**src/rtl/datapath_pkg.sv**
```systemverilog
// rtl/datapath_pkg.sv - shared opcode/funct constants, FSM state enum and instruction field widths
package datapath_pkg;

    localparam int INSTR_W = 16;
    localparam int OP_W    = 3;
    localparam int REG_W   = 3;
    localparam int IMM_W   = 7;
    localparam int FUNCT_W = 3;
    localparam int NUM_REGS = 8;

    localparam logic [OP_W-1:0] OP_RTYPE = 3'b000;
    localparam logic [OP_W-1:0] OP_ADDI  = 3'b001;
    localparam logic [OP_W-1:0] OP_LW    = 3'b010;
    localparam logic [OP_W-1:0] OP_SW    = 3'b011;
    localparam logic [OP_W-1:0] OP_BEQ   = 3'b100;
    localparam logic [OP_W-1:0] OP_JMP   = 3'b101;
    localparam logic [OP_W-1:0] OP_NOP   = 3'b110;
    localparam logic [OP_W-1:0] OP_HALT  = 3'b111;

    localparam logic [FUNCT_W-1:0] FN_ADD = 3'b000;
    localparam logic [FUNCT_W-1:0] FN_SUB = 3'b001;
    localparam logic [FUNCT_W-1:0] FN_AND = 3'b010;
    localparam logic [FUNCT_W-1:0] FN_OR  = 3'b011;
    localparam logic [FUNCT_W-1:0] FN_XOR = 3'b100;
    localparam logic [FUNCT_W-1:0] FN_SLT = 3'b101;
    localparam logic [FUNCT_W-1:0] FN_SLL = 3'b110;
    localparam logic [FUNCT_W-1:0] FN_SRL = 3'b111;

    typedef enum logic [2:0] {
        S_FETCH  = 3'd0,
        S_DECODE = 3'd1,
        S_EXEC   = 3'd2,
        S_MEM    = 3'd3,
        S_WB     = 3'd4,
        S_HALT   = 3'd5
    } state_t;

endpackage

```
**src/rtl/reg_file.sv**
```systemverilog
// rtl/reg_file.sv - 8 x DATA_W register file, r0 hardwired to zero, two async reads, one sync write
module reg_file
    import datapath_pkg::*;
#(
    parameter int DATA_W = 32
) (
    input  logic              clk,
    input  logic              reset,
    input  logic [REG_W-1:0]  raddr_a,
    output logic [DATA_W-1:0] rdata_a,
    input  logic [REG_W-1:0]  raddr_b,
    output logic [DATA_W-1:0] rdata_b,
    input  logic              we,
    input  logic [REG_W-1:0]  waddr,
    input  logic [DATA_W-1:0] wdata
);

    logic [DATA_W-1:0] regs [NUM_REGS];

    // Clear all registers on reset; drop writes that target r0 so it stays zero.
    always_ff @(posedge clk) begin
        if (reset) begin
            for (int i = 0; i < NUM_REGS; i++) begin
                regs[i] <= '0;
            end
        end else if (we && (waddr != '0)) begin
            regs[waddr] <= wdata;
        end
    end

    assign rdata_a = (raddr_a == '0) ? '0 : regs[raddr_a];
    assign rdata_b = (raddr_b == '0) ? '0 : regs[raddr_b];

endmodule

```
**src/rtl/multi_cycle_datapath.sv**
```systemverilog
// rtl/multi_cycle_datapath.sv - multi-cycle 16-bit-ISA core; BEQ/JMP enabled by DATAPATH_BRANCH_EN
module multi_cycle_datapath
    import datapath_pkg::*;
#(
    parameter int                DATA_W   = 32,
    parameter logic [DATA_W-1:0] RESET_PC = '0
) (
    input  logic               CLK,
    input  logic               RESET,
    output logic               imem_req,
    output logic [DATA_W-1:0]  imem_addr,
    input  logic [INSTR_W-1:0] imem_rdata,
    input  logic               imem_ack,
    output logic               dmem_req,
    output logic               dmem_we,
    output logic [DATA_W-1:0]  dmem_addr,
    output logic [DATA_W-1:0]  dmem_wdata,
    input  logic [DATA_W-1:0]  dmem_rdata,
    input  logic               dmem_ack,
    output logic [DATA_W-1:0]  PC,
    output logic               halted
);

    localparam logic [DATA_W-1:0] PC_STEP = DATA_W'(1);

    state_t              state;
    logic [INSTR_W-1:0]  ir;
    logic [DATA_W-1:0]   pc_q;
    logic [DATA_W-1:0]   a_q;
    logic [DATA_W-1:0]   b_q;
    logic [DATA_W-1:0]   result_q;
    logic [DATA_W-1:0]   addr_q;
    logic [DATA_W-1:0]   wdata_q;

    logic [OP_W-1:0]     op;
    logic [REG_W-1:0]    rd;
    logic [REG_W-1:0]    rs;
    logic [REG_W-1:0]    rt;
    logic [IMM_W-1:0]    imm;
    logic [FUNCT_W-1:0]  funct;
    logic [DATA_W-1:0]   imm_sext;

    logic [REG_W-1:0]    rf_raddr_b;
    logic [DATA_W-1:0]   rf_rdata_a;
    logic [DATA_W-1:0]   rf_rdata_b;
    logic                rf_we;

    logic [FUNCT_W-1:0]  alu_fn;
    logic [DATA_W-1:0]   alu_b;
    logic [DATA_W-1:0]   alu_out;
    logic [DATA_W-1:0]   pc_plus1;
    logic [DATA_W-1:0]   pc_target;
    logic                branch_taken;

    assign op       = ir[15:13];
    assign rd       = ir[12:10];
    assign rs       = ir[9:7];
    assign imm      = ir[6:0];
    assign rt       = imm[6:4];
    assign funct    = imm[2:0];
    assign imm_sext = {{(DATA_W-IMM_W){imm[IMM_W-1]}}, imm};

    // Port B carries rt for R-type and rd otherwise (BEQ compare, SW store data).
    assign rf_raddr_b = (op == OP_RTYPE) ? rt : rd;
    assign rf_we      = (state == S_WB);

    assign pc_plus1  = pc_q + PC_STEP;
    assign pc_target = pc_plus1 + imm_sext;

    assign imem_addr  = pc_q;
    assign dmem_addr  = addr_q;
    assign dmem_wdata = wdata_q;
    assign PC         = pc_q;

    reg_file #(
        .DATA_W (DATA_W)
    ) u_reg_file (
        .clk     (CLK),
        .reset   (RESET),
        .raddr_a (rs),
        .rdata_a (rf_rdata_a),
        .raddr_b (rf_raddr_b),
        .rdata_b (rf_rdata_b),
        .we      (rf_we),
        .waddr   (rd),
        .wdata   (result_q)
    );

    // ALU: ADDI reuses the adder with the sign-extended immediate as second operand.
    always_comb begin
        alu_fn  = (op == OP_RTYPE) ? funct : FN_ADD;
        alu_b   = (op == OP_RTYPE) ? b_q : imm_sext;
        alu_out = '0;
        case (alu_fn)
            FN_ADD: alu_out = a_q + alu_b;
            FN_SUB: alu_out = a_q - alu_b;
            FN_AND: alu_out = a_q & alu_b;
            FN_OR:  alu_out = a_q | alu_b;
            FN_XOR: alu_out = a_q ^ alu_b;
            FN_SLT: alu_out = {{(DATA_W-1){1'b0}}, ($signed(a_q) < $signed(alu_b))};
            FN_SLL: alu_out = {a_q[DATA_W-2:0], 1'b0};
            FN_SRL: alu_out = {1'b0, a_q[DATA_W-1:1]};
            default: alu_out = '0;
        endcase
    end

    // Branch decision; without the branch feature BEQ/JMP fall through like NOP.
    always_comb begin
        branch_taken = 1'b0;
`ifdef DATAPATH_BRANCH_EN
        if (op == OP_BEQ) begin
            branch_taken = (b_q == a_q);
        end else if (op == OP_JMP) begin
            branch_taken = 1'b1;
        end
`endif
    end

    // Main control FSM; all bus requests and status outputs are registered here.
    always_ff @(posedge CLK) begin
        if (RESET) begin
            state    <= S_FETCH;
            pc_q     <= RESET_PC;
            imem_req <= 1'b0;
            dmem_req <= 1'b0;
            dmem_we  <= 1'b0;
            halted   <= 1'b0;
            ir       <= '0;
            a_q      <= '0;
            b_q      <= '0;
            result_q <= '0;
            addr_q   <= '0;
            wdata_q  <= '0;
        end else begin
            case (state)
                S_FETCH: begin
                    // Ack only counts once our request is actually on the bus.
                    if (imem_req && imem_ack) begin
                        ir       <= imem_rdata;
                        imem_req <= 1'b0;
                        state    <= S_DECODE;
                    end else begin
                        imem_req <= 1'b1;
                    end
                end
                S_DECODE: begin
                    a_q   <= rf_rdata_a;
                    b_q   <= rf_rdata_b;
                    state <= S_EXEC;
                end
                S_EXEC: begin
                    case (op)
                        OP_RTYPE, OP_ADDI: begin
                            result_q <= alu_out;
                            state    <= S_WB;
                        end
                        OP_LW, OP_SW: begin
                            addr_q   <= a_q + imm_sext;
                            wdata_q  <= b_q;
                            dmem_req <= 1'b1;
                            dmem_we  <= (op == OP_SW);
                            state    <= S_MEM;
                        end
                        OP_HALT: begin
                            halted <= 1'b1;
                            state  <= S_HALT;
                        end
                        default: begin
                            pc_q     <= branch_taken ? pc_target : pc_plus1;
                            imem_req <= 1'b1;
                            state    <= S_FETCH;
                        end
                    endcase
                end
                S_MEM: begin
                    if (dmem_req && dmem_ack) begin
                        dmem_req <= 1'b0;
                        dmem_we  <= 1'b0;
                        if (dmem_we) begin
                            pc_q     <= pc_plus1;
                            imem_req <= 1'b1;
                            state    <= S_FETCH;
                        end else begin
                            result_q <= dmem_rdata;
                            state    <= S_WB;
                        end
                    end
                end
                S_WB: begin
                    pc_q     <= pc_plus1;
                    imem_req <= 1'b1;
                    state    <= S_FETCH;
                end
                S_HALT: begin
                    state <= S_HALT;
                end
                default: begin
                    state <= S_FETCH;
                end
            endcase
        end
    end

endmodule
```
**config.mk**
```make
export PLATFORM = ihp-sg13g2
export DESIGN_NAME = multi_cycle_datapath
export DESIGN_NICKNAME = d
export VERILOG_FILES = /design/src/rtl/datapath_pkg.sv /design/src/rtl/reg_file.sv /design/src/rtl/multi_cycle_datapath.sv
export SDC_FILE = /design/constraint.sdc
export NUM_CORES = 1
export LEC_CHECK = 0
export BUFFER_PORTS_ARGS = -buffer_cell sg13g2_buf_4
export CAP_MARGIN = 25
export CORE_MARGIN = 17
export CORE_UTILIZATION = 50
export CTS_BUF_LIST = sg13g2_buf_16
export DETAILED_ROUTE_END_ITERATION = 16
export PLACE_DENSITY = 0.81
export RECOVER_POWER = 100
export SYNTH_ARGS = -nofsm -noshare
export SYNTH_HDL_FRONTEND = slang
export SYNTH_HIERARCHICAL = 1
export SYNTH_SLANG_ARGS = --single-unit
```
**constraint.sdc**
```tcl
create_clock -name CLK -period 2.9 [get_ports CLK]
set_input_delay 0.29 -clock CLK [delete_from_list [all_inputs] [get_ports CLK]]
set_output_delay 0.29 -clock CLK [all_outputs]
set_load 0.1 [all_outputs]
```
* Yosys cells after proc, flatten, opt, wreduce, memory -nomap -nowiden
Memory sizes are Yosys's and may differ from the RTL's. A register that Yosys moved wholly into a read port is not among the register bits.
Index checks and enable logic that the tools add are counted.
** Word-level totals
- Register bits after elaboration :: 215
- Input bits :: 52
- Latch bits :: 0
- Word-level logic and storage cells :: 107
- Memories kept :: 1
- Bits in read-only memories :: 0
- RAM bits :: 256
- Output and inout bits :: 132
** Cells by class
- Reduce and logical (&&, ||, !) cells :: 24
- Shifts and indexed selects :: 0
- Order comparisons :: 1
- Bitwise logic cells :: 3
- Add/subtract/negate cells :: 4
- Div/mod/pow operators :: 0
- Mux-type cells :: 39
- Multipliers :: 0
- Equality and inequality tests :: 23
** Memories
- u_reg_file.regs :: depth 8, bits a word 32, read ports 2, clocked after Yosys merged registers in 1, write ports 8, line reg_file.sv:18 : logic [DATA_W-1:0] regs [NUM_REGS];
** Operator list (count)
- 32-bit two-way mux :: 10
- 32-bit case mux with 8 select lines :: 1
- 32-bit case mux with 3 select lines :: 1
- 32-bit adder :: 2
- 32-bit case mux with 2 select lines :: 1
- 32-bit by 1-bit adder with 32-bit output, second input constant :: 1
- 32-bit AND :: 1
- 32-bit < comparator :: 1
- 32-bit bitwise OR :: 1
- 32-bit OR reduction :: 1
- 32-bit subtractor :: 1
- 32-bit XOR :: 1
- 3-bit two-way mux :: 8
- 3-bit equality test, second input constant :: 7
- 3-bit by 2-bit equality test with 1-bit output, second input constant :: 6
- 3-bit logical NOT :: 5
- 3-bit case mux with 5 select lines :: 1
- 2-bit != test, second input constant :: 7
- 1-bit two-way mux :: 13
- 4-bit AND reduction :: 3
- 3-bit by 1-bit equality test with 1-bit output, second input constant :: 3
- 3-bit case mux with 3 select lines :: 1
- 2-bit AND reduction :: 4
- 3-bit nonzero test :: 2
- other kinds (8) :: 12

* Longest topological paths before layout
Gate-level depths: netlist of the first run.
- Depth after elaboration :: 7
- Gate-level depth with buffers :: 21
- Gate-level depth less buffers :: 13

* Hierarchy
Netlist of the first run, hierarchy kept.
** Modules (own cells, without submodules)
- multi_cycle_datapath :: cells an instance 2466, seq. area each 10532.6 sq um, area each 31832.8 sq um, times used 1
- reg_file :: cells an instance 1395, seq. area each 10973.5 sq um, area each 24730.6 sq um, times used 1

* Worst setup path after synthesis of the first run
No wires, ideal clock.
- Path kind :: register to register
- Start :: register dmem_req
- End :: register pc_q[19] (netlist: PC[19])
- Stages on the path, launching flop included :: 18
- Setup slack :: 302 ps
- Period minus slack after synthesis :: 2598 ps
- Data required time :: 2776 ps
- Arrival time :: 2474 ps
- Library setup time :: 124 ps
- Path buffers :: 4
- Cells stage by stage :: dfrbpq_1 nand2_1 nand3_1 nand2_1 nor3_2 and4_1 buf_2 and4_1 buf_4 nand4_1 buf_2 nor2_1 and3_1 and2_1 buf_4 nand4_1 xor2_1 nor2_1
** Between the ends
- Word-level cells in the longest chain between the ends :: 3
** RTL lines
- start: declaration :: line multi_cycle_datapath.sv:14 : output logic dmem_req,
- start signal: assignment :: line multi_cycle_datapath.sv:125 : dmem_req <= 1'b0;
- start signal: assignment :: line multi_cycle_datapath.sv:160 : dmem_req <= 1'b1;
- start signal: assignment :: line multi_cycle_datapath.sv:177 : dmem_req <= 1'b0;
- 1-bit logical AND :: line multi_cycle_datapath.sv:176 : if (dmem_req && dmem_ack) begin
- 2-bit != test (no source line)
- 4-bit AND reduction (no source line)
- end signal: assignment :: line multi_cycle_datapath.sv:169 : pc_q <= branch_taken ? pc_target : pc_plus1;
- end signal: assignment :: line multi_cycle_datapath.sv:180 : pc_q <= pc_plus1;
- end signal: assignment :: line multi_cycle_datapath.sv:190 : pc_q <= pc_plus1;
- end: declaration :: line multi_cycle_datapath.sv:28 : logic [DATA_W-1:0] pc_q;
No other way between the ends.
A chain may end at the register's enable or synchronous reset.

* Worst setup path in the final report of the first run
- Start :: register ir[15]
- End :: register result_q[31]
** Between the ends
- Word-level cells in the longest chain between the ends :: 6
- Elaborated cells on any way between the ends :: 23
- Classes of those cells :: add/sub (2); eq/ne (9); mux (5); bitwise (3); reduce/logical (4)
** RTL lines
- start: declaration :: line multi_cycle_datapath.sv:27 : logic [INSTR_W-1:0] ir;
- start signal: assignment :: line multi_cycle_datapath.sv:139 : ir <= imem_rdata;
- 3-bit logical NOT :: line multi_cycle_datapath.sv:91, multi_cycle_datapath.sv:92, multi_cycle_datapath.sv:152
- 32-bit two-way mux or 3-bit two-way mux (tied branches) :: line multi_cycle_datapath.sv:92, multi_cycle_datapath.sv:91
- 32-bit subtractor (tied with other cells) :: line multi_cycle_datapath.sv:96 : FN_SUB: alu_out = a_q - alu_b;
- 32-bit case mux with 8 select lines :: line multi_cycle_datapath.sv:94 : case (alu_fn)
- 32-bit two-way mux :: line multi_cycle_datapath.sv:152 : case (op)
- 32-bit case mux with 2 select lines :: line multi_cycle_datapath.sv:135 : case (state)
- end signal: assignment :: line multi_cycle_datapath.sv:154 : result_q <= alu_out;
- end signal: assignment :: line multi_cycle_datapath.sv:184 : result_q <= dmem_rdata;
- end: declaration :: line multi_cycle_datapath.sv:31 : logic [DATA_W-1:0] result_q;
Several ways; a longest one is shown, not always the timed one. The select of a mux whose other input is x is not followed.

==> results of run 1 <==
-- critical path: cells and delay by family (launching register included) --
family,cells,cell delay [ns]
compound gates,7,0.97
simple gates,4,0.72
buf+inv,3,0.49
flops,1,0.22
xor+xnor,1,0.17
mux,1,0.14
-- cell usage in the layout, fill, tap and decap left out, types with 65 or more instances in the layout --
cell type  synthesis  routed
mux2_1           114     111
nand2b_1         252     252
nor3_1            81      83
dfrbpq_1         439     438
nor2_1           231     232
buf_1            303     593
inv_1             93      94
a21oi_1          294     294
o21ai_1          426     426
tiehi              2     439
buf_16            13      65
a221oi_1         105     105
a22oi_1          109     109
xnor2_1           98      98
nand2_1          590     633
nand3_1           84      84
-- final cells by class --
| type | count | area, um^2 |
|---|---|---|
| multi-input cells | 2830 | 29160 |
| fillers | 6177 | 48830 |
| clock inverters | 1 | 5.443 |
| inverters | 95 | 520.7 |
| flip-flops and latches | 439 | 21510 |
| clock buffers | 65 | 2948 |
| tie cells | 439 | 3186 |
| repair buffers | 692 | 5608 |
-- cell families (layout without fill, tap and decap cells) --
| family | after synthesis | after routing |
|---|---|---|
| AOI/OAI and AO/OA | 976 | 976 |
| xor gates and xnor gates | 139 | 139 |
| buffers and inverters | 590 | 853 |
| DFF | 439 | 439 |
| muxes | 177 | 177 |
| other | 2 | 439 |
| and+or+nand+nor | 1538 | 1538 |
-- how the worst max path moves through the flow --
| stage | to | startpoint | cells after the start |
|---|---|---|---|
| 4_1_cts | result_q[30]$_SDFFE_PP0P_ | ir[15]$_SDFFE_PP0P_ | 16 |
| 3_5_place_dp | result_q[31]$_SDFFE_PP0P_ | ir[15]$_SDFFE_PP0P_ | 16 |
| 6_report | result_q[31]$_SDFFE_PP0P_ | ir[15]$_SDFFE_PP0P_ | 16 |
| 2_1_floorplan | PC[19]$_SDFFE_PP0P_ | dmem_req$_SDFFE_PP0P_ | 17 |
| 5_1_grt | result_q[28]$_SDFFE_PP0P_ | ir[13]$_SDFFE_PP0P_ | 15 |
| 3_3_place_gp | result_q[30]$_SDFFE_PP0P_ | ir[15]$_SDFFE_PP0P_ | 16 |
-- stage by stage --
stage               setup slack, ns  setup TNS, ns  area [um^2]  hold slack [ns]
finish                      0.09516              0        62940           0.1677
CTS                         0.01363              0        63930           0.1183
global placement            0.07250              0        60970           0.2854
detailed placement          0.01554              0        60970           0.2837
global route               -0.01650       -0.03621        62940           0.1154
floorplan                    0.3023              0        59740           0.2653
-- power by group through the flow --
stage,clock [mW],sequential (mW),combinational (mW)
CTS,5.07,8.28,1.42
detailed placement,0,8.35,1.41
finish,5.07,8.28,1.48
floorplan,0,8.32,1.12
global placement,0,8.34,1.40
global route,5.27,8.28,1.58
-- routing by layer --
layer | GRT usage [%] | vias up | routed length, um
Metal3 | 19.91 | 1538 | 60450
Metal1 | - | 14550 | -
Metal5 | 0.02973 | - | 419
Metal4 | 0.7401 | 72 | 10010
Metal2 | 29.19 | 13630 | 62580
-- what timing repair did --
action                                 CTS  global route
hold buffers                             0             0
endpoints found under the hold margin    0             0
setup endpoints to repair                0            24
gates resized for setup                  0            18
setup buffers                            0             8
-- registers in the layout, summed over array words and instances (netlist names) --
signal           cells
dmem_req             1
dmem_addr           32
result_q            32
imem_req             1
dmem_wdata          32
ir                  16
state                3
b_q                 32
dmem_we              1
u_reg_file/regs    224
PC                  32
a_q                 32
halted               1
==> results summary, run 1 <==
The startpoint class of the critical path is a flip-flop. The number of nets in the final layout came out at 4,613. The delay of the slowest critical-path stage is 0.34 ns. The highest clock rate came out at 356.5 MHz.

The per-cell via count in the routed design came out at 6.532. The post-synth design cell area came out at 56,570 um^2. The total area inside the core boundary comes to 111,800 um^2.

The die footprint is 137,200 um^2. The number of global-route vias before repair is 28,720. Setup violations remaining at the end of the flow were counted as 0. The effective utilization at floorplan is 50.61%. At the pin with the least slew margin, the transition time is 0.7736 ns.

The signed area change from the synthesized netlist to the final layout came out at 11.26%. The number of antenna violations at the first check in global routing is 0. The synthesized netlist devotes 3.567% of its cell area to XOR and XNOR gates. The later-pin clock latency in the skew report came out at 0.30 ns. In the routed design, unresolved DRC markers number 0. The static leakage is 3348 nW.

In this run the most critical hold path is launched from imem_rdata[2]. The register area share after synthesis is 38.02%. The total power after layout came out at 14.83 mW.

The H-tree was split into 3 levels. The number of max-fanout violations in the final report came out at 0. The library cell appearing most often on the critical path is a22oi_1. The height of the die came out at 370.4 um.

For this run, the number of standard cells in the final layout without fillers is 4,561. The tree is rooted in a buf_16. The wire length per cell after detailed routing came out at 29.26 um. The internal power of the cells came out at 12.13 mW. The power density normalized to cell area came out at 235.6 nW/um^2.

The slack of the worst reg-to-reg path came out at 0.1 ns. The clock passes through at most 3 buffers. After synthesis, the largest family of logic cells by area is simple AND/OR/NAND/NOR gates. The number of placed instances, taps included, is 4,487. dfrbpq_1 takes more of the synthesized area than any other cell. The number of buffers created by CTS is 64.

By area the synthesized netlist is led by dfrbpq_1, nand2_1, o21ai_1, a21oi_1, mux4_1. For hold timing, the worst endpoint is ir[2]$_SDFFE_PP0P_. The first TritonRoute pass finished after 6 iterations. The first-pass GRT wire length is 202.3 mm. The maximum fanout encountered on the critical timing path is 8. The worst-case IR drop observed on VDD is 7.731 mV. The post-DP HPWL is 106.0 mm. The congestion estimate from routability-driven global placement came to 0.5632. The number of cell instances on the worst register-to-register path is 16. The slowest stage of the critical path belongs to the cell nor2_1. The tap cell count is 0. The critical path endpoint category is a flip-flop. The worst register-to-register path ends at result_q[31]$_SDFFE_PP0P_. TritonCTS built the clock tree.

The final count of hold timing violations came out at 0. Of the cells placed in the final design, the portion with a size suffix greater than 1 is 5.087%. The path type of the worst setup path is reg -> reg. The floorplan has 88 rows.

Subtracting the final worst setup slack from the clock period gives 2.805 ns. The cell count after synthesis is 3,861. The routed design has 133.5 mm of wire.

The warning count from the yosys run is 4. The unique cell type count in the Yosys netlist is 38. Summed over all nets, the switching power comes to 2.698 mW. The count of port buffers added during placement came out at 183. Summing the areas of all compound-gate instances in the mapped netlist gives 17.29% of the synthesized area. The setup clock skew after layout is 0.01562 ns. After synthesis, the share of cell area in mux cells is 7.901%. In the post-synthesis netlist, the cell with the most instances is nand2_1. Global routing consumed, over all layers together, 12.23% of the routing resources. The part of the total power dissipated in sequential elements is 55.8%.

The count of maximum capacitance violations came out at 0. Once layout is complete, the utilization of the core stands at 56.31%. The I/O pin count came out at 184.

The combinational power share came out at 10.0%. The total count of max-transition violations in the final report is 0. The number of diodes added for antenna fixing came out at 0. Net switching is 18.19% of the power. Measured along the x axis, the die boundary spans 370.4 um. In this run, synthesis produced a sequential element count of 439. Ranked by instance count, the synthesized netlist is headed by nand2_1, dfrbpq_1, o21ai_1.

At the worst endpoint, the arrival time is 2.99 ns. The tightest min-delay check is of the in -> reg type. The pin count of the biggest net entering global routing came out at 9. The number of sinks handled by clock tree synthesis came out at 439. The launching point of the worst reg2reg path is ir[15]$_SDFFE_PP0P_. For this run, the leading register cell type out of synthesis is dfrbpq_1. In this run the tightest slew margin relative to its limit is 69.15%. The data required time at the worst endpoint came out at 3.08 ns. The clock-pin transition on the worst setup and hold timing paths came out at 0.03 ns.

The initial detailed-routing violation count came out at 2,363. The simple-gate share of the synthesized area is 23.04%. The proportion of netlist area held by the largest area contributor came out at 38.02%. The mean post-synth cell area is 14.65 um^2. The ratio of final minimum period to clock period came out at 96.72%.

The share of total power in the clock network is 34.2%. Traced cell by cell, the critical path runs through nor2_1 > buf_1 > a22oi_1 > xnor2_1 > nor4_1 > o21ai_1 > a21oi_1 > a221oi_1 > buf_2 > buf_1 > a221oi_1 > a22oi_1 > a22oi_1 > nor3_2 > mux2_1 > nand2_1. The detail route stage leaves a number of antenna-violating nets equal to 0.

The via total after detailed routing is 29,790. Setup repair after global routing could not meet its margin everywhere. The worst hold path stage count is 3. The flow ran to the end, and the final reports show no timing, DRC or antenna violations. For this run the aggregate overflow at the end of global routing stands at 0.
Power figures use the tool's default switching activity.
==> run 2, diff against run 1 <==
CORE_ASPECT_RATIO = 1.25   (was not set)
==> run 2 against run 1 <==
Against the previous run:
- the run now ends with negative setup slack unresolved
- non-clock buffer count grew 7
- power about the same
- die area increased by 0.10%
- largest power group unchanged
- first-iteration DRC count rose by 17%
- register-to-register slack got worse by 0.15 ns
- critical path type unchanged
- global-route usage is 0.29 points higher
- worst hold slack barely moved
==> results summary, run 2 (synthesis results as in run 1) <==
The internal power of the cells is 12.12 mW. The global placer's final weighted congestion came out at 0.5553. The core box area came out at 111,300 um^2. The filler cell count in the final layout is 6,164. The Metal4 wirelength from detailed routing is 13.42 mm. Counting flops per register, the top entry is u_reg_file/regs. The checks that failed: negative setup slack. VDD sags by at most 7.968 mV.

Between clock sinks in the finished design, the worst skew comes to 0.009738 ns. The static leakage is 3313 nW. The number of antenna violations at the first check in global routing came out at 0. The top cell types in the final layout, fill and taps aside, are nand2_1, buf_1, dfrbpq_1, tiehi, o21ai_1. The worst hold path belongs to the class in -> reg. After layout, the worst path uses 102.1% of the clock period. The aggregate negative setup slack is -0.06199 ns. The final count of hold timing violations was 0.

The number of flip-flops under the largest register name came out at 224. The number of sinks handled by clock tree synthesis came out at 439. The highest clock rate came out at 337.9 MHz. The H-tree depth came out at 3. The share of total power in the clock network is 34.3%. The total instance count after detailed placement is 4,490.

The run finished, with violations left. The tap cell count is 0. The worst hold path startpoint is imem_rdata[10]. The worst slew slack as a fraction of its limit is 67.33%. The total count of max-transition violations in the final report is 0. The combinational power share came out at 9.9%. The source of the critical timing path is ir[15]$_SDFFE_PP0P_. Using the TritonRoute via totals, the vias-per-cell ratio works out to 6.674. The wire length reported by the detailed router came out at 136.2 mm. After detailed routing, the wire length on Metal2 is 65.47 mm. The via total after detailed routing came out at 30,490. The fraction of final layout cells with drive strength greater than 1 came out at 4.816%.

The first-pass GRT wire length is 204.1 mm. The total power after layout is 14.83 mW. The pin count of the biggest net entering global routing came out at 9. The final critical path time including I/O delays and setup came out at 2.960 ns.

The library cell used most frequently in the layout, excluding fill and tap cells, is nand2_1. The switching share of power came out at 18.27%. TritonCTS built the clock tree.

The path type of the worst setup path is reg -> reg. In this run the critical register-to-register path is launched from ir[15]$_SDFFE_PP0P_. The routed length on Metal3 is 57.05 mm. Once layout is complete, the cells apart from fillers number 4,568. The effective utilization at floorplan came out at 50.82%. The worst setup slack after layout came out at -0.05970 ns.

For this run, the share of the core covered by cells in the final layout is 56.52%. The number of remaining DRC errors is 0. The height of the die is 410.1 um.

Setup repair after global routing could not meet its margin everywhere. In this run the horizontal extent of the chip is 334.8 um. The die covers 137,300 um^2. The initial detailed-routing violation count came out at 2,758.

The first-pass iteration count of the detailed router came out at 7. The number of max-fanout violations in the final report came out at 0. STA classifies the critical path startpoint as a flip-flop.

The area growth from synthesis to layout is 11.22%. Dividing the detail-routed wire length by the instance count gives 29.81 um. The worst setup path is captured at a flip-flop. 184 I/O pins were placed. The post-DP HPWL is 108.3 mm. The floorplan row count is 98. The clock-pin transition on the worst setup and hold timing paths is 0.03 ns. The number of nets in the final layout is 4,620.

Buffers placed on the I/O ports in this run total 183. The count of antenna-violating nets left after detailed routing is 0. The maximum fanout encountered on the critical timing path came out at 8. Registers are responsible for 55.8% of the overall power. The number of global-route vias before repair came out at 28,390.

The number of diodes added for antenna fixing is 0. Data arrives at the worst endpoint at 3.14 ns. The global-route total usage across every layer came out at 12.53%. Setup violations remaining at the end of the flow were counted as 2.

The maximum root-to-sink buffer count is 3. CTS placed an instance of buf_16 at the clock tree root. The data required time at the worst endpoint is 3.08 ns.

The transition at the pin with the smallest max-transition slack is 0.8192 ns. The later-pin clock latency in the skew report is 0.30 ns. The net switching power of the design is 2.710 mW.

The total overflow reported by the global router is 0. The count of maximum capacitance violations came out at 0. In this run, CTS created clock tree buffers numbering 64. The power density normalized to cell area came out at 235.7 nW/um^2.
run 2: cell types whose count changed in the layout (fill, tap and decap cells not counted), moves of 2 or more:
cell,previous run,this run
buf_4,56,54
nor2_1,232,230
nand2_1,633,630
nor4_2,8,5
nor3_1,83,81
nand2_2,41,44
buf_8,7,4
nor4_1,22,25
buf_2,36,23
nor3_2,5,7
nor2_2,1,3
buf_1,593,618
run 2: path summary, 6_finish.rpt:
kind              slack, ns                          to  cells after the start
setup / recovery      -0.06   result_q[31]$_SDFFE_PP0P_                     17
hold / removal         0.17         ir[10]$_SDFFE_PP0P_                      3
hold reg to reg        0.29  dmem_addr[28]$_SDFFE_PP0P_                      2
setup reg to reg      -0.06   result_q[31]$_SDFFE_PP0P_                     17
run 2: area by class of cell:
type	count	area, um^2	share of cell area (%)
repair buffers	699	5572	8.857
flip-flops and latches	439	21510	34.18
multi-input cells	2830	29180	46.37
clock inverters	1	5.443	0.008652
tie cells	439	3186	5.064
inverters	95	520.7	0.8277
clock buffers	65	2948	4.686
run 2: stage by stage:
stage	instance area [um^2]	setup slack [ns]	hold WS, ns
6_report	62910	-0.05970	0.1678
5_1_grt	62910	-0.1069	0.1127
4_1_cts	64000	0.01429	0.1059
3_5_place_dp	61050	0.04223	0.2911
3_3_place_gp	61050	0.08028	0.2820
2_1_floorplan	59740	0.3023	0.2653
run 2: what timing repair did:
item | 4_1_cts | 5_1_grt
setup endpoints to repair | 0 | 22
resized for setup | 0 | 19
setup buffers | 0 | 12
hold buffers | 0 | 0
run 2: power by group through the flow:
stage	registers [mW]	clock network (mW)	logic, mW
CTS	8.27	5.09	1.42
global placement	8.34	0	1.40
global route	8.27	5.30	1.57
detailed placement	8.34	0	1.41
floorplan	8.32	0	1.12
finish	8.27	5.08	1.47
run 2: critical path, cell delays in order (launching register included):
cell	delay (ns)
dfrbpq_1	0.25
nor3_2	0.15
buf_2	0.17
mux2_2	0.25
nand3b_1	0.07
nand4_1	0.24
nor4_2	0.25
nor3_1	0.09
a221oi_1	0.18
buf_2	0.14
buf_1	0.16
a221oi_1	0.12
buf_2	0.13
a22oi_1	0.10
a22oi_1	0.11
nor3_2	0.18
mux2_1	0.20
nand2_1	0.04
run 2: per-layer routing:
layer	track usage (%)	up-vias	share of wire [%]
Metal1	-	14560	-
Metal2	31.88	14110	48
Metal3	18.47	1776	42
Metal4	1.257	37	9.9
Metal5	0	-	0.17
==> run 3, diff against run 2 <==
clock period = 2.79 ns   (was 2.9 ns; I/O delays follow)
==> run 3 against run 2 <==
Against the previous run:
- the run now ends clean
- via count down 0.53%
- register-to-register slack better by 0.15 ns
- fmax up 9.7%
- worst hold slack worse by 0.0061 ns
- critical path depth unchanged
- non-clock buffer count up 61
- combinational power up 7%
- sequential share of layout area down 0.47 points
- wire length about the same
- utilization up 0.80 points
- highest routed layer unchanged
- first-iteration DRC count up 1.4%
- clock power up 4%
==> results summary, run 3 (synthesis results as in run 1) <==
The number of nets in the final layout is 4,681. The hold-fix buffer count after cts came out at 0. For the worst-skew pair, the clock arrives at the later sink with an insertion delay of 0.29 ns. On the worst path, the slowest cell contributes a delay of 0.34 ns.

For this run, the share of the core covered by cells in the final layout is 57.32%. Measured along the y axis, the die boundary spans 410.1 um. Setup repair after global routing could not meet its margin everywhere. The path class of the tightest hold or removal check is in -> reg. The number of sinks handled by clock tree synthesis is 439. The total count of max-transition violations in the final report was 0.

The run finished with clean final reports. The routed length on Metal3 came out at 57.64 mm. The worst setup path is captured at a flip-flop. The repair_antennas step left the layout with diodes totalling 0. The data arrival time at the worst-slack endpoint is 2.86 ns. In this run the tightest slew margin relative to its limit is 71.71%. The first-pass iteration count of the detailed router is 5. The final critical path takes up 96.69% of the cycle. The power density normalized to cell area is 242.0 nW/um^2.

The worst vdd rail ir drop is 9.525 mV. In the routed design, unresolved DRC markers number 0. The number of global-route vias before repair came out at 28,620. In the layout the commonest cells are buf_1, nand2_1, tiehi. The number of antenna violations at the first check in global routing is 0. The Metal4 wirelength from detailed routing is 13.16 mm. The effective utilization at floorplan came out at 50.82%. In this run the count of I/O pins placed on the die edge is 184. The path type of the worst setup path is reg -> reg. The initial detailed-routing violation count is 2,797.

For this design, the slowest cell found on the critical path is a221oi_1. At the pin with the least slew margin, the transition time is 0.7092 ns. Among the stages of the critical path, the cell type that occurs most often is a221oi_1. The register with the most flip-flops is u_reg_file/regs. STA classifies the critical path startpoint as a flip-flop.

Of all nets on the critical path, the largest fanout is 7. The horizontal extent of the die is 334.8 um. Entering global routing, the biggest net connects 9 pins. After detailed routing, the number of vias per cell comes to 6.551. The static leakage came out at 3287 nW.

TritonCTS built the clock tree. The fraction of final layout cells with drive strength greater than 1 is 7.021%. Static timing analysis puts the maximum clock frequency at 370.7 MHz. The worst path buffer plus inverter count came out at 4. The first global-routing pass estimated 205.3 mm of wire. The data required time at the worst endpoint is 2.95 ns. The floorplan row count came out at 98. The number of max-fanout violations in the final report is 0. The detailed-routing wirelength on Metal2 is 64.92 mm. The wire-length estimate of the detail-placed layout is 108.5 mm. After layout, the minimum clock period comes to 2.698 ns. The setup clock skew after layout came out at 0.01236 ns. The final count of hold timing violations was 0.

The maximum root-to-sink buffer count came out at 3. In the global route stage, overall resource usage came out at 12.57%. Summed over all layers, the routed wires come to 136.1 mm. The wire length per cell after detailed routing came out at 29.41 um. The finished cells cover 63,800 um^2. Among cell families on the critical path, the largest total delay comes from compound AO/OA/AOI/OAI gates. The total power after layout came out at 15.44 mW. The leading cell type in the layout, fill and taps excluded is buf_1. After detailed placement, the total cell area comes to 61,540 um^2. The signed area change from the synthesized netlist to the final layout is 12.78%. The number of buffers created by CTS is 64. The count of maximum capacitance violations is 0. The die covers 137,300 um^2. The routed layout has 30,320 vias. The count of antenna-violating nets left after detailed routing is 0. The core box area came out at 111,300 um^2. The total overflow reported by the global router is 0.

The clock-pin transition on the worst setup and hold timing paths is 0.03 ns. The setup violation total in the final timing report came out at 0. Clock tree synthesis selected as its root buffer the cell buf_16. At the end of routability-driven placement, the weighted congestion stood at 0.5680.

The number of flip-flops under the largest register name came out at 224. Walking the worst path, the cells encountered are nor3_2 > buf_8 > mux2_1 > a221oi_1 > nor2b_1 > nor4_2 > nor3_2 > a221oi_1 > buf_2 > buf_4 > o21ai_1 > nand2_1 > xnor2_1 > a221oi_1 > buf_1 > or3_1 > a21oi_1. The H-tree was split into 3 levels. The tap cell count is 0.

The count of port buffers added during placement came out at 183.
[run 3: worst min-delay path, delay by kind of cell]
kind / cells / cell delay (ns)
buffers and inverters: 1 / 0.06
and+or+nand+nor: 1 / 0.03
AOI/OAI and AO/OA: 1 / 0.05
[run 3: power breakdown]
group,switching (mW),internal (mW)
sequential,0.0358,8.57
combinational,0.894,0.679
clock,1.87,3.39
total,2.80,12.6
[run 3: layer usage]
layer	part of all wire (%)	up-vias	track usage, %
Metal4	9.7	53	1.309
Metal3	42	1705	18.82
Metal5	0.30	-	0
Metal2	48	13870	31.60
Metal1	-	14690	-
[run 3: through the flow]
| step | hold slack [ns] | std cells | setup TNS (ns) | setup WS (ns) |
|---|---|---|---|---|
| 6_report | 0.1618 | 4629 | 0 | 0.09231 |
| 5_1_grt | 0.1078 | 4629 | -0.1300 | -0.04904 |
| 4_1_cts | 0.1106 | 4612 | 0 | 0.003713 |
| 3_5_place_dp | 0.2823 | 4545 | -0.02856 | -0.02856 |
| 3_3_place_gp | 0.2810 | 4541 | 0 | 0.001360 |
| 2_1_floorplan | 0.2653 | 4298 | 0 | 0.1923 |
[run 3: cell type report]
class,instances,area [um^2]
Inverter,95,518.9
Timing Repair Buffer,760,6260
Fill cell,6059,47510
Clock buffer,65,2948
Clock inverter,1,5.443
Sequential cell,439,21510
Multi-Input combinational cell,2830,29370
Tie cell,439,3186
[run 3: final timing paths]
| kind | to | cells past startpoint | slack, ns | start |
|---|---|---|---|---|
| worst min register to register | dmem_addr[15]$_SDFFE_PP0P_ | 2 | 0.28 | dmem_addr[15]$_SDFFE_PP0P_ |
| worst min-delay path | ir[0]$_SDFFE_PP0P_ | 3 | 0.16 | imem_rdata[0] |
| worst max register to register | result_q[22]$_SDFFE_PP0P_ | 17 | 0.09 | ir[14]$_SDFFE_PP0P_ |
| worst max-delay path | result_q[22]$_SDFFE_PP0P_ | 17 | 0.09 | ir[14]$_SDFFE_PP0P_ |
[run 3: timing repair]
action,4_1_cts,5_1_grt
setup endpoints to repair,2,29
pin swaps,4,21
gates resized for setup,2,37
setup buffers,1,17
